<file path="config.mk">
export PLATFORM = ihp-sg13g2
export DESIGN_NAME = prog_loader
export DESIGN_NICKNAME = d
export VERILOG_FILES = /design/src/rtl/prog_loader_pkg.sv /design/src/rtl/prog_loader_byte_timeout.sv /design/src/rtl/prog_loader.sv
export SDC_FILE = /design/constraint.sdc
export NUM_CORES = 1
export LEC_CHECK = 0
export ABC_CLOCK_PERIOD_IN_PS = 3600
export CAP_MARGIN = 20
export CORE_AREA = 25 25 174 236
export CTS_CLUSTER_SIZE = 4
export DETAILED_ROUTE_END_ITERATION = 6
export DIE_AREA = 0 0 199 261
export DONT_BUFFER_PORTS = 1
export GPL_ROUTABILITY_DRIVEN = 0
export PLACE_DENSITY_LB_ADDON = 0.08
export SYNTH_ARGS = -nofsm -noshare
export SYNTH_HDL_FRONTEND = slang
export SYNTH_SLANG_ARGS = --single-unit
</file>
<file path="constraint.sdc">
create_clock -name CLK -period 3.6 [get_ports CLK]
set_input_delay 0.36 -clock CLK [delete_from_list [all_inputs] [get_ports CLK]]
set_output_delay 0.36 -clock CLK [all_outputs]
set_load 0.005 [all_outputs]
</file>
<file path="src/rtl/prog_loader_pkg.sv">
// prog_loader_pkg: shared types and constants for the program image loader.
//   state_t        - frame parser states
//   SYNC_BYTE_DEF  - default frame start marker
//   BYTES_PER_WORD - bytes carried per instruction word on the wire
//   CNT_W          - width of the word-count field in the frame header
package prog_loader_pkg;

  typedef enum logic [2:0] {
    ST_IDLE,
    ST_CNT_HI,
    ST_CNT_LO,
    ST_B2,
    ST_B1,
    ST_B0,
    ST_CHK
  } state_t;

  localparam logic [7:0] SYNC_BYTE_DEF  = 8'hA5;
  localparam int         BYTES_PER_WORD = 3;
  localparam int         CNT_W          = 10;

endpackage

</file>
<file path="src/rtl/prog_loader_byte_timeout.sv">
// byte_timeout: inter-byte idle watchdog, a loadable down-counter.
//   clk_i  - clock
//   clr_i  - synchronous clear to 0
//   load_i - reload to TIMEOUT_CYCLES (a byte was accepted)
//   dec_i  - count one idle cycle
//   tc_o   - terminal count: the current idle cycle is the TIMEOUT_CYCLES-th
module byte_timeout #(
  parameter int TIMEOUT_CYCLES = 1_000_000
) (
  input  logic clk_i,
  input  logic clr_i,
  input  logic load_i,
  input  logic dec_i,
  output logic tc_o
);

  localparam int W = $clog2(TIMEOUT_CYCLES + 1);

  logic [W-1:0] cnt_q;

  always_ff @(posedge clk_i) begin
    if (clr_i)                     cnt_q <= '0;
    else if (load_i)               cnt_q <= W'(TIMEOUT_CYCLES);
    else if (dec_i && cnt_q != '0) cnt_q <= cnt_q - 1'b1;
  end

  // After a reload to T, idle cycle k sees T-k+1; k == T is the expiring one.
  assign tc_o = (cnt_q == W'(1));

endmodule

</file>
<file path="src/rtl/prog_loader.sv">
// prog_loader: writes a framed program image from a UART byte stream into
// the program memory and holds the MCU in reset while loading.
// Frame: SYNC, CNT_HI, CNT_LO, N x {B2,B1,B0}, CHK (XOR of all bytes after SYNC).
//   CLK, RST            - clock, synchronous active-high reset
//   RX_DATA, RX_VALID   - received byte and its one-cycle strobe
//   WR_EN/ADDR/DATA     - registered program memory write port
//   MCU_HOLD            - MCU reset hold (stays set after a failed load)
//   BUSY                - frame in progress
//   LOAD_DONE           - one-cycle pulse on a successful load
//   LOAD_ERR            - sticky error, cleared by the next SYNC byte
// DATA_WIDTH must lie in 17..24 so one word fits exactly three bytes.
module prog_loader
  import prog_loader_pkg::*;
#(
  parameter int         ADDR_WIDTH     = 10,
  parameter int         DATA_WIDTH     = 18,
  parameter logic [7:0] SYNC_BYTE      = SYNC_BYTE_DEF,
  parameter int         TIMEOUT_CYCLES = 1_000_000
) (
  input  logic                  CLK,
  input  logic                  RST,
  input  logic [7:0]            RX_DATA,
  input  logic                  RX_VALID,
  output logic                  WR_EN,
  output logic [ADDR_WIDTH-1:0] WR_ADDR,
  output logic [DATA_WIDTH-1:0] WR_DATA,
  output logic                  MCU_HOLD,
  output logic                  BUSY,
  output logic                  LOAD_DONE,
  output logic                  LOAD_ERR
);

  state_t                state_q;
  logic [ADDR_WIDTH-1:0] wcnt_q;
  logic [CNT_W-1:0]      last_q;     // index of the final word (N-1)
  logic [7:0]            chk_q;
  logic [7:0]            b2_q, b1_q;
  logic                  wr_en_q, hold_q, busy_q, done_q, err_q;
  logic [ADDR_WIDTH-1:0] wr_addr_q;
  logic [DATA_WIDTH-1:0] wr_data_q;

  logic [DATA_WIDTH-1:0] word_d;
  logic                  last_word;
  logic                  to_tc;
  logic                  timed_out;

  // Unused high bits of B2 fall off in the truncation.
  assign word_d    = DATA_WIDTH'({b2_q, b1_q, RX_DATA});
  assign last_word = (CNT_W'(wcnt_q) == last_q);
  // An arriving byte always beats an expiring timer.
  assign timed_out = (state_q != ST_IDLE) && !RX_VALID && to_tc;

  byte_timeout #(.TIMEOUT_CYCLES(TIMEOUT_CYCLES)) u_timeout (
    .clk_i  (CLK),
    .clr_i  (RST),
    .load_i (RX_VALID),
    .dec_i  ((state_q != ST_IDLE) && !RX_VALID),
    .tc_o   (to_tc)
  );

  always_ff @(posedge CLK) begin
    if (RST) begin
      state_q   <= ST_IDLE;
      wcnt_q    <= '0;
      last_q    <= '0;
      chk_q     <= '0;
      b2_q      <= '0;
      b1_q      <= '0;
      wr_en_q   <= 1'b0;
      wr_addr_q <= '0;
      wr_data_q <= '0;
      hold_q    <= 1'b0;
      busy_q    <= 1'b0;
      done_q    <= 1'b0;
      err_q     <= 1'b0;
    end else begin
      wr_en_q <= 1'b0;
      done_q  <= 1'b0;
      if (timed_out) begin
        state_q <= ST_IDLE;
        err_q   <= 1'b1;
        busy_q  <= 1'b0;
      end else if (RX_VALID) begin
        case (state_q)
          ST_IDLE: if (RX_DATA == SYNC_BYTE) begin
            state_q <= ST_CNT_HI;
            busy_q  <= 1'b1;
            hold_q  <= 1'b1;
            err_q   <= 1'b0;
            chk_q   <= '0;
            wcnt_q  <= '0;
          end
          ST_CNT_HI: if (RX_DATA[7:2] != 6'd0) begin
            state_q <= ST_IDLE;
            err_q   <= 1'b1;
            busy_q  <= 1'b0;
          end else begin
            last_q[9:8] <= RX_DATA[1:0];
            chk_q       <= chk_q ^ RX_DATA;
            state_q     <= ST_CNT_LO;
          end
          ST_CNT_LO: begin
            last_q[7:0] <= RX_DATA;
            chk_q       <= chk_q ^ RX_DATA;
            state_q     <= ST_B2;
          end
          ST_B2: begin
            b2_q    <= RX_DATA;
            chk_q   <= chk_q ^ RX_DATA;
            state_q <= ST_B1;
          end
          ST_B1: begin
            b1_q    <= RX_DATA;
            chk_q   <= chk_q ^ RX_DATA;
            state_q <= ST_B0;
          end
          ST_B0: begin
            // Write goes out next cycle from registers; parsing continues.
            wr_en_q   <= 1'b1;
            wr_addr_q <= wcnt_q;
            wr_data_q <= word_d;
            wcnt_q    <= wcnt_q + 1'b1;
            chk_q     <= chk_q ^ RX_DATA;
            state_q   <= last_word ? ST_CHK : ST_B2;
          end
          ST_CHK: begin
            state_q <= ST_IDLE;
            busy_q  <= 1'b0;
            if (RX_DATA == chk_q) begin
              done_q <= 1'b1;
              hold_q <= 1'b0;
            end else begin
              err_q  <= 1'b1;   // hold stays: memory is partially written
            end
          end
          default: state_q <= ST_IDLE;
        endcase
      end
    end
  end

  assign WR_EN     = wr_en_q;
  assign WR_ADDR   = wr_addr_q;
  assign WR_DATA   = wr_data_q;
  assign MCU_HOLD  = hold_q;
  assign BUSY      = busy_q;
  assign LOAD_DONE = done_q;
  assign LOAD_ERR  = err_q;

endmodule

</file>
Word level (Yosys, flattened, before mapping)
Cells that the tools add are included.
{"block": "totals", "reg_bits": 94, "inputBits": 11}
{"block": "op_classes", "addsub": 2, "n_eq_ne": 17, "n_mux": 24, "bitwise_logic": 5, "n_reduce_logical": 31}
{"operator": "20-bit 2-to-1 mux", "count": 2}
{"operator": "8-bit case mux with 3 select lines", "count": 1}
{"operator": "20-bit by 1-bit == test with 1-bit output (second input constant)", "count": 1}
{"operator": "10-bit case mux with 2 select lines", "count": 1}
{"operator": "20-bit nonzero test", "count": 1}
{"operator": "20-bit by 1-bit subtractor with 20-bit output (second input constant)", "count": 1}
{"operator": "3-bit case mux with 6 select lines", "count": 1}
{"operator": "8-bit 2-to-1 mux", "count": 2}
{"operator": "5-bit AND reduction", "count": 3}
{"operator": "3-bit AND reduction", "count": 4}
{"operator": "4-bit AND reduction", "count": 3}
{"operator": "10-bit by 1-bit adder with 10-bit output (second input constant)", "count": 1}
{"operator": "10-bit == test", "count": 1}
{"operator": "1-bit 2-to-1 mux", "count": 10}
{"operator": "10-bit 2-to-1 mux", "count": 1}
{"operator": "3-bit == test (second input constant)", "count": 3}
{"operator": "3-bit != test (second input constant)", "count": 3}
{"operator": "3-bit nonzero test", "count": 3}
{"operator": "8-bit == test", "count": 1}
{"operator": "8-bit == test (second input constant)", "count": 1}
{"operator": "2-bit != test (second input constant)", "count": 4}
{"operator": "2-bit nonzero test", "count": 4}
{"operator": "4-bit OR reduction", "count": 2}
{"operator": "8-bit XOR", "count": 1}
{"operator": "15 further kinds", "count": 24}

Depth between registers and ports, before layout
Gate-level depths: netlist of run 1.
{"block": "logic_depth", "depth_word": 5, "mapped_depth": 8}

By module
From an unflattened synthesis of run 1, not the netlist that was laid out.
{"block": "hier_totals", "cells_unflattened": 543, "area_unflattened_um2": 9055.6}
{"module": "prog_loader", "instances": 1, "cells_each": 419, "area_per_inst_um2": 7047.1, "seq_area_each_um2": 3625.2}
{"module": "byte_timeout", "instances": 1, "cells_each": 124, "area_per_inst_um2": 2008.5, "seq_area_each_um2": 979.8}

Worst setup path before layout of run 1
No wires, ideal clock.
{"block": "synth_timing", "path_type": "input-to-reg", "from": "input port RX_DATA[1]", "to": "register state_q[0]", "setup_time_ps": 124, "arrival_ps": 1151, "required_ps": 3476, "setup_slack_ps": 2325, "path_stages": 7, "n_path_buf": 2, "path_cell_list": "buf_2 or4_1 nor2_2 o21ai_1 buf_4 or3_1 a21oi_1"}
{"block": "synth_between", "elab_chain_cells": 3}
{"item": "start: declaration", "line_no": "prog_loader.sv:22", "source": "input logic [7:0] RX_DATA,"}
{"item": "8-bit == test", "line_no": "prog_loader.sv:85", "source": "ST_IDLE: if (RX_DATA == SYNC_BYTE) begin"}
{"item": "2-bit != test (no line)"}
{"item": "2-bit AND reduction (no line)"}
{"item": "end signal: assignment", "line_no": "prog_loader.sv:124", "source": "state_q <= last_word ? ST_CHK : ST_B2;"}
{"item": "end: declaration", "line_no": "prog_loader.sv:33", "source": "state_t state_q;"}
Every way passes these cells.
A chain may end at the register's enable or synchronous reset.

Final worst setup path of run 1
{"block": "layout_timing", "from": "register state_q[2]", "to": "register wr_data_q[14] (netlist: WR_DATA[14])"}
{"block": "layout_between", "elab_chain_cells": 5, "elab_cells_between_ends": 6, "cone_classes": "eq/ne: 1; bitwise: 1; reduce/logical: 4"}
{"item": "3-bit nonzero test", "line_no": "prog_loader.sv:51", "source": "assign timed_out = (state_q != ST_IDLE) && !RX_VALID && to_tc;"}
{"item": "1-bit logical AND (2 in a row)", "line_no": "prog_loader.sv:51"}
{"item": "1-bit NOT (no line)"}
{"item": "3-bit AND reduction (no line) *"}
{"item": "end signal: assignment", "line_no": "prog_loader.sv:121", "source": "wr_data_q <= word_d;"}
{"item": "end: declaration", "line_no": "prog_loader.sv:40", "source": "logic [DATA_WIDTH-1:0] wr_data_q;"}
Every way passes the cells marked *; elsewhere a longest branch is shown, timed or not.

==> impl_results.md, run 1 <==
* Status: complete, but fails checks
* Failing checks: max-fanout violations
* Comb pwr share at 1.7%
* Final Hold Vio Count at 0
* Top Metal Used: Metal4
* Critical Path RT at 3780 ps
* # IOs at between 40 and 50
* Hold WC Path Type: in2reg
* Register share of total power at 57.9%
* Vias in the first global route at just under 4000
* Dpl ws at between 2000 and 2500 ps
* Diodes inserted at 0
* Max-fanout violation count at 1
* First-pass GRT wire length at 27600 um
* CP Launch Type: flip-flop
* TritonCTS Buffers at 17
* PD cells at 242 nW/um^2
* Drt first pass iters at 6
* CTS tree: built
* Setup TNS at 0 ps
* RSZ-0062 raised after global routing: false
* Post-Layout Cell Count at 650
* TritonCTS Sinks at 94
* Die ar. at between 50000 and 60000 um^2
* Slew Limit Fails at 0
* Fin crit share at between 40% and 50%
* Net Switching at 360 uW
* Pin count of the biggest net entering global routing at 78
* DRT Wirelength at about 18000 um
* Core area at roughly 30000 um^2
* Layout Skew at 9.02 ps
* Row Count at 55
* Footprint of the multi-input gates at 3920 um^2
* Maximum clock frequency at about 640 MHz
* Layout cell share with drive strength beyond 1 at 5.08%
* Clock slew at reported path FFs at 30 ps
* Leakage at 1.32 uW
* Synthesis-stage register bit count at 94
* Internal at 2100 uW
* Clk buf depth at 2
* IO Port Bufs at 0
* Synthesized cell area at 9120 um^2
* Pwr Total at 2460 uW
* WL Metal4 at 268 um
* Post-CTS Resized at 0
* GR Overflow Total at 0
* Storage element area at 4600 um^2
* FF-to-FF setup slack at roughly 2000 ps
* CP arrival at 1740 ps
* Die X at 199 um
* Minimum clock period at 1560 ps
* DR WL Metal3 at around 7700 um
* Max Cap Violations at 0
* Clock latency on the worst-skew pair at ~300 ps
* CP max FO at 8
* DRC errors left at 0
* Clock H-tree levels at 4
* Tapcells at 0
* Initial core utilization at approximately 30%
* Avg Cell Area, Syn at 16.1 um^2
* Nets at 661
* Yosys cell types at 36
* Clock power frac at 40.4%
* Die Height at 261 um
* Initial antenna violation count at 0
* Initial DRC count at 177
* Total Routing Usage GR at 4.80%
* Root buf cell: buf_8
* Synth Flop Type: dfrbpq_1
* Yosys warnings at 1
* CTS hold repair buffers at 0
* Vias per cell at 5.85
* Final WS setup at 2040 ps
* Via Count at 3804
* Buffer count from post-CTS setup fixing at 0
* Sequential share of the synthesized area at 50.5%
* Area grow syn2layout at 11.4%
* Count of mapped cells out of synthesis at 567
* Post-DRT Antenna Nets at 0
* VDD IR max at between 5000 and 6000 uV
* Fillers at 2042
* Slew of the pin with the lowest slew margin at 562 ps
* Crit Path Class: reg2reg
* Crit end category: flip-flop
* Placed cells at 631
* Metal2 WL at 9800 um
* Final setup viols at 0
* Max_slew headroom at 77.6%
* Hpwl dp at 12900 um
* Sw Share at around 15%
* WL/cell at roughly 27 um
==> final timing paths <==
kind,start,end,cells after the start
max,state_q[2],WR_DATA[14],7
max reg2reg,state_q[2],WR_DATA[14],7
min reg2reg,b1_q[0],WR_DATA[8],2
min,RST,u_timeout.cnt_q[17],1
==> logic make-up (layout without fill, tap and decap cells) <==
logic type / count (synthesis) / count (layout) / synth area share [%]
AND/OR/NAND/NOR: 274 / 274 / 27.0
AO/OA/AOI/OAI: 113 / 113 / 11.5
flip-flops: 94 / 94 / 50.5
buffers and inverters: 58 / 48 / 6.45
XOR/XNOR: 23 / 23 / 3.66
multiplexers: 4 / 4 / 0.796
other: 1 / 94 / 0.0796
==> sequential cells by signal (all words and copies together), names as in the netlist <==
signal,cells
WR_EN,1
last_q,10
b1_q,8
BUSY,1
u_timeout.cnt_q,20
WR_DATA,18
MCU_HOLD,1
WR_ADDR,10
LOAD_ERR,1
wcnt_q,10
chk_q,8
LOAD_DONE,1
b2_q,2
state_q,3
==> through the flow <==
step           hold slack, ps  utilization [%]  area, um^2
2_1_floorplan             273                -        9800
3_3_place_gp              287             30.5        9400
3_5_place_dp              290             30.5        9400
4_1_cts                   135             33.0       10200
5_1_grt                   142             33.0       10200
6_report                  123             33.0       10200
==> critical path, stage by stage (launching register included) <==
cell,delay (ps)
dfrbpq_1,200
nor2b_1,170
nand2_2,160
nor2_1,310
buf_1,240
buf_1,190
nand2_1,100
a21oi_1,70
==> power groups by stage <==
| stage | Sequential, uW | Combinational, uW | Clock, uW |
|---|---|---|---|
| after floorplan | 1440 | 51.5 | 0 |
| after global placement | 1440 | 40.5 | 0 |
| after detailed placement | 1440 | 40.5 | 0 |
| after CTS | 1430 | 40.7 | 1030 |
| after global routing | 1430 | 47.3 | 1070 |
| final | 1430 | 41.9 | 994 |
==> per-layer routing <==
| layer | vias to the layer above | global-route usage (%) |
|---|---|---|
| Metal1 | 2060 | - |
| Metal5 | - | 0 |
| Metal2 | 1707 | 12.0 |
| Metal4 | 0 | 0 |
| Metal3 | 37 | 7.60 |
==> synthesized netlist by cell type (6+ instances only) <==
| library cell | instances | area, um^2 |
|---|---|---|
| a21oi_1 | 75 | 680 |
| buf_1 | 22 | 160 |
| buf_2 | 9 | 81.6 |
| buf_4 | 12 | 174 |
| dfrbpq_1 | 94 | 4600 |
| inv_1 | 10 | 54.4 |
| nand2_1 | 104 | 755 |
| nand2b_1 | 20 | 181 |
| nand3_1 | 16 | 145 |
| nand3b_1 | 12 | 152 |
| nand4_1 | 6 | 65.3 |
| nor2_1 | 39 | 283 |
| nor2b_1 | 7 | 63.5 |
| nor3_1 | 20 | 181 |
| nor4_1 | 8 | 87.1 |
| nor4_2 | 7 | 152 |
| o21ai_1 | 32 | 290 |
| or2_1 | 12 | 109 |
| or3_1 | 6 | 76.2 |
| xnor2_1 | 21 | 305 |
==> final cells by class <==
cell class	count	share of cell area, %
Clock inverter	2	0.107
Multi-Input combinational cell	414	38.6
Clock buffer	17	7.38
Timing Repair Buffer	19	1.36
Inverter	10	0.536
Tie cell	94	6.71
Sequential cell	94	45.3
==> cell usage in the layout (no fill, tap or decap), types with 19 or more instances in the layout <==
cell / instances
nor3_1: 20
buf_1: 19
tiehi: 94
a21oi_1: 75
nand2_1: 104
nor2_1: 39
dfrbpq_1: 94
o21ai_1: 32
nand2b_1: 20
xnor2_1: 21
Power figures use the tool's default switching activity.
==> inputs of run 2 (changes only) <==
--- a/config.mk
+++ b/config.mk
@@ -5,7 +5,7 @@
 export SDC_FILE = /design/constraint.sdc
 export NUM_CORES = 1
 export LEC_CHECK = 0
-export ABC_CLOCK_PERIOD_IN_PS = 3600
+export ABC_CLOCK_PERIOD_IN_PS = 1400
 export CAP_MARGIN = 20
 export CORE_AREA = 25 25 174 236
 export CTS_CLUSTER_SIZE = 4
==> constraint.sdc (replaced) <==
create_clock -name CLK -period 1.4 [get_ports CLK]
set_input_delay 0.14 -clock CLK [delete_from_list [all_inputs] [get_ports CLK]]
set_output_delay 0.14 -clock CLK [all_outputs]
set_load 0.005 [all_outputs]
==> impl_results.md, run 2 (synthesis results as in run 1) <==
* Fin crit share at 91.9% (+49 points)
* PD cells at 607 nW/um^2 (+150%)
* Vias in the first global route at 4057 (+2.9%)
* Layout cell share with drive strength beyond 1 at 6.81% (+1.7 points)
* TritonCTS Sinks at 94 (unchanged)
* Max FFs per register at 20 (unchanged)
* Minimum clock period at 1290 ps (-274 ps)
* CTS tree: built
* IO Port Bufs at 0 (unchanged)
* Max Cap Violations at 0 (unchanged)
* Max-fanout violation count at 3 (+2)
* Pwr Total at 6400 uW (+160%)
* Clock power frac at 40.1% (-0.3 points)
* Diodes inserted at 0 (unchanged)
* Net Switching at 972 uW (+170%)
* Initial core utilization at 29.6% (unchanged)
* Pin count of the biggest net entering global routing at 78 (unchanged)
* CP arrival at 1470 ps (-270 ps)
* Tapcells at 0 (unchanged)
* Layout Skew at 7.26 ps (-1.76 ps)
* Placed cells at 644 (+2.1%)
* Clock latency on the worst-skew pair at 300 ps (about the same)
* VDD IR max at 7850 uV (+36%)
* Die Height at 261 um (unchanged)
* Post-DRT Antenna Nets at 0 (unchanged)
* DRC errors left at 0 (unchanged)
* Nets at 686 (+3.8%)
* Die X at 199 um (unchanged)
* Comb pwr share at 2.6% (+0.9 points)
* TritonCTS Buffers at 17 (unchanged)
* GR Overflow Total at 0 (unchanged)
* Area grow syn2layout at 15.6%
* Maximum clock frequency at 777 MHz (+21%)
* Leakage at 1.31 uW (-1.1%)
* First-pass GRT wire length at 29200 um (+5.7%)
* Metal2 WL at 10800 um (+10%)
* Register share of total power at 57.3% (-0.6 points)
* WL Metal4 at 199 um (-26%)
* Vias per cell at 5.94 (+1.4%)
* DRT Wirelength at 19500 um (+9.5%)
* Worst hold margin at -5.92 ps (-129 ps)
* Clk buf depth at 2 (unchanged)
* Row Count at 55 (unchanged)
* CP Launch Type: flip-flop
* Initial antenna violation count at 0 (unchanged)
* Post-DP Area at 9540 um^2 (+1.5%)
* Post-Layout Cell Count at 675 (+3.8%)
* Hpwl dp at 13200 um (+2.2%)
* DR WL Metal3 at 8460 um (+9.5%)
* Clock slew at reported path FFs at 30 ps (about the same)
* Drt first pass iters at 4 (-2)
* WL/cell at 28.9 um (+5.4%)
* Initial DRC count at 140 (-21%)
* Core Util, Final at 34.2% (+1.3 points)
* Slew of the pin with the lowest slew margin at 330 ps (-231 ps)
* Status: complete, but fails checks
* Commonest cells after routing, fill and taps aside: nand2_1, dfrbpq_1, tiehi
* CP max FO at 8 (unchanged)
* Critical Path RT at 1580 ps (-2200 ps)
* Final setup viols at 0 (unchanged)
* Final instance area at 10500 um^2 (+3.8%)
* Clock H-tree levels at 4 (unchanged)
* Buffer count from post-CTS setup fixing at 0 (unchanged)
* # IOs at 44 (unchanged)
* Core area at 30800 um^2 (unchanged)
* Total Routing Usage GR at 5.09% (+0.30 points)
* Slew Limit Fails at 0 (unchanged)
* Hold WC Path Type: in2reg
* Crit Path Class: reg2reg
* Most common cell after layout, fill and taps aside: nand2_1
* Die ar. at 51900 um^2 (unchanged)
* Max_slew headroom at 86.8% (+9.2 points)
* Failing checks: negative hold slack, max-fanout violations
* Crit end category: flip-flop
* Internal at 5420 uW (+160%)
* Sw Share at 15.2% (+0.55 points)
* Largest register by flop count: u_timeout.cnt_q
* Via Count at 4007 (+5.3%)
* Final Hold Vio Count at 1 (+1)
* Root buf cell: buf_8
* RSZ-0062 raised after global routing: true
## run 2: changes by cell type in the layout (fill, tap and decap cells not counted), moves of 2 or more
cell	change
dlygate4sd3_1	+11
buf_2	+7
buf_1	+3
buf_8	+2
## run 2: final timing paths
path,from,endpoint,slack (ps),depth (start not counted)
worst max-delay path,u_timeout.cnt_q[0],u_timeout.cnt_q[18],110,7
worst min register to register,b1_q[2],WR_DATA[10],290,2
worst min-delay path,RST,chk_q[6],-6,2
worst max register to register,u_timeout.cnt_q[0],u_timeout.cnt_q[18],110,7
## run 2: metrics by stage
step	setup TNS [ps]	worst slack, ps
after global routing	-0.942	-0.763
after detailed placement	0	98.8
after floorplan	0	258
after CTS	0	80.6
after global placement	0	119
final	0	114
## run 2: power groups by stage
stage	Clock [uW]	Sequential [uW]	Combinational (uW)
detailed placement	0	3700	105
global placement	0	3700	105
global route	2740	3670	190
finish	2560	3670	168
CTS	2630	3670	137
floorplan	0	3700	132
## run 2: final cells by class
type	instances	area, um^2
tie	94	682
timing repair buffer	44	510
clock inverter	2	10.9
fill	2008	20300
sequential	94	4600
inverter	10	54.4
clock buffer	17	749
multi-input combinational	414	3940
## run 2: layer usage
metal	GRT usage, %	vias up	share of wire (%)
Metal1	-	2107	-
Metal2	13.0	1853	56
Metal3	7.84	47	43
Metal4	0	0	1.0
Metal5	0	-	0
## run 2: worst max-delay path, stage by stage (launching register included)
cell and delay (ps):
dfrbpq_1 210, nor3_1 190, nand3_1 120, buf_2 110, buf_1 170, nor4_2 130
mux2_1 190, nor2_1 50
## run 2: what timing repair did
action                                 in CTS  in global routing
hold buffers                                8                  4
setup endpoints to repair                   0                 20
gates resized for setup                     0                  4
endpoints found under the hold margin      72                 52
==> inputs of run 3 (changes only) <==
--- a/config.mk
+++ b/config.mk
@@ -7,10 +7,10 @@
 export LEC_CHECK = 0
 export ABC_CLOCK_PERIOD_IN_PS = 1400
 export CAP_MARGIN = 20
-export CORE_AREA = 25 25 174 236
+export CORE_AREA = 25 25 134 181
 export CTS_CLUSTER_SIZE = 4
 export DETAILED_ROUTE_END_ITERATION = 6
-export DIE_AREA = 0 0 199 261
+export DIE_AREA = 0 0 159 206
 export DONT_BUFFER_PORTS = 1
 export GPL_ROUTABILITY_DRIVEN = 0
 export PLACE_DENSITY_LB_ADDON = 0.08
==> impl_results.md, run 3 (synthesis results as in run 1) <==
* Fillers at 839 (-58%)
* Min-delay src: RST
* Fin crit share at 95.2% (+3.3 points)
* Max Cap Violations at 0 (unchanged)
* GR Overflow Total at 0 (unchanged)
* DRC errors left at 0 (unchanged)
* Clock latency on the worst-skew pair at 290 ps (about the same)
* Total Routing Usage GR at 6.90% (+1.8 points)
* DRT Wirelength at 16800 um (-14%)
* Endpoint, Worst Hold: wcnt_q[4]
* Dpl ws at 150 ps (+51.3 ps)
* PD cells at 596 nW/um^2 (-1.8%)
* Vias in the first global route at 3855 (-5.0%)
* Commonest cells after routing, fill and taps aside: nand2_1, dfrbpq_1, tiehi
* Post-DRT Antenna Nets at 0 (unchanged)
* CTS tree: built
* Row Count at 40 (-27%)
* CP arrival at 1510 ps (+40 ps)
* Initial DRC count at 244 (+74%)
* Max-fanout violation count at 1 (-2)
* Final instance area at 10600 um^2 (+0.76%)
* Hpwl dp at 11700 um (-11%)
* # IOs at 44 (unchanged)
* Initial antenna violation count at 0 (unchanged)
* First-pass GRT wire length at 26100 um (-11%)
* TritonCTS Sinks at 94 (unchanged)
* Die ar. at 32800 um^2 (-37%)
* Clock H-tree levels at 4 (unchanged)
* Slew of the pin with the lowest slew margin at 407 ps (+76.1 ps)
* Clk buf depth at 2 (unchanged)
* VDD IR max at 7290 uV (-7.2%)
* Drt first pass iters at 4 (unchanged)
* CP Launch Type: flip-flop
* Tapcells at 0 (unchanged)
* CP max FO at 8 (unchanged)
* Largest register by flop count: u_timeout.cnt_q
* Setup TNS at 0 ps (unchanged)
* Nets at 703 (+2.5%)
* R2R cell count at 6 (-1)
* Layout cell share with drive strength beyond 1 at 5.92% (-0.89 points)
* Failing checks: max-fanout violations
* FF-to-FF End: b1_q[5]
* Root buf cell: buf_8
* Crit Path Class: reg2reg
* Hold WC Path Type: in2reg
* Most common cell after layout, fill and taps aside: nand2_1
* IO Port Bufs at 0 (unchanged)
* Initial core utilization at 55.6% (+26 points)
* Die X at 159 um (-20%)
* Clock slew at reported path FFs at 30 ps (about the same)
* Pin count of the biggest net entering global routing at 64 (-18%)
* Die Height at 206 um (-21%)
* Core area at 16400 um^2 (-47%)
* RSZ-0062 raised after global routing: false
* R2R Path Start: state_q[1]
* Final WS setup at 67.8 ps (-45.8 ps)
* Hold Path Cell Cnt at 2 (unchanged)
* Final setup viols at 0 (unchanged)
* Post-DP Area at 9520 um^2 (-0.23%)
* Critical Path RT at 1570 ps (about the same)
* Final Hold Vio Count at 0 (-1)
* Leakage at 0.410 uW (-69%)
* Status: complete, but fails checks
* TritonCTS Buffers at 17 (unchanged)
* Diodes inserted at 0 (unchanged)
* Max_slew headroom at 83.8% (-3.0 points)
* Slew Limit Fails at 0 (unchanged)
* Layout Skew at 4.84 ps (-2.42 ps)
* WL/cell at 24.2 um (-16%)
* Maximum clock frequency at 751 MHz (-3.4%)
* FF-to-FF setup slack at 70 ps (-50 ps)
* Vias per cell at 5.95 (+0.27%)
* Max FFs per register at 20 (unchanged)
* Crit end category: flip-flop
* Minimum clock period at 1330 ps (+45.8 ps)
* Via Count at 4119 (+2.8%)
* Area grow syn2layout at 16.5%
run 3: how the worst max path moves through the flow:
stage,from,to,slack [ps]
after global placement,state_q[0],wcnt_q[1],170
after CTS,state_q[1],b1_q[5],10
after floorplan,u_timeout.cnt_q[16],u_timeout.cnt_q[6],260
after detailed placement,state_q[0],wcnt_q[7],150
final,state_q[1],b1_q[5],70
after global routing,state_q[0],wcnt_q[7],20
run 3: final cells by class:
| class | count | area (um^2) | share of cell area, % |
|---|---|---|---|
| Clock buffer | 17 | 749 | 7.05 |
| Clock inverter | 2 | 10.9 | 0.102 |
| Inverter | 10 | 54.4 | 0.512 |
| Multi-Input combinational cell | 414 | 3930 | 37.0 |
| Sequential cell | 94 | 4600 | 43.3 |
| Tie cell | 94 | 682 | 6.42 |
| Timing Repair Buffer | 61 | 591 | 5.57 |
run 3: critical path, stage by stage (launching register included):
cell and delay (ps):
dfrbpq_1 220, buf_1 130, nor2_2 120, and2_2 180, nand2_1 70, a21oi_1 90
dlygate4sd3_1 390
run 3: timing repair:
item	in CTS	in global routing
setup buffers	0	4
gates resized for setup	0	5
hold buffers	14	0
hold endpoints to repair	72	0
setup endpoints to repair	0	2
run 3: through the flow:
stage          hold slack (ps)  util (%)  total power (uW)  cells
2_1_floorplan              273         -              3830    660
3_3_place_gp               234      58.1              3800    645
3_5_place_dp               235      58.1              3800    645
4_1_cts                   12.1      64.1              6370    678
5_1_grt                   13.2      64.8              6470    692
6_report                  13.2      64.8              6330    692
run 3: metal layers:
metal,routed length [um],track usage [%],vias up
Metal5,21,0,-
Metal4,853,0.124,6
Metal3,6790,9.72,124
Metal2,9110,18.9,1842
Metal1,-,-,2147
run 3: power breakdown:
part	switching (uW)	internal, uW
Clock	787	1710
Combinational	106	58.0
Sequential	15.4	3650
Total	909	5420
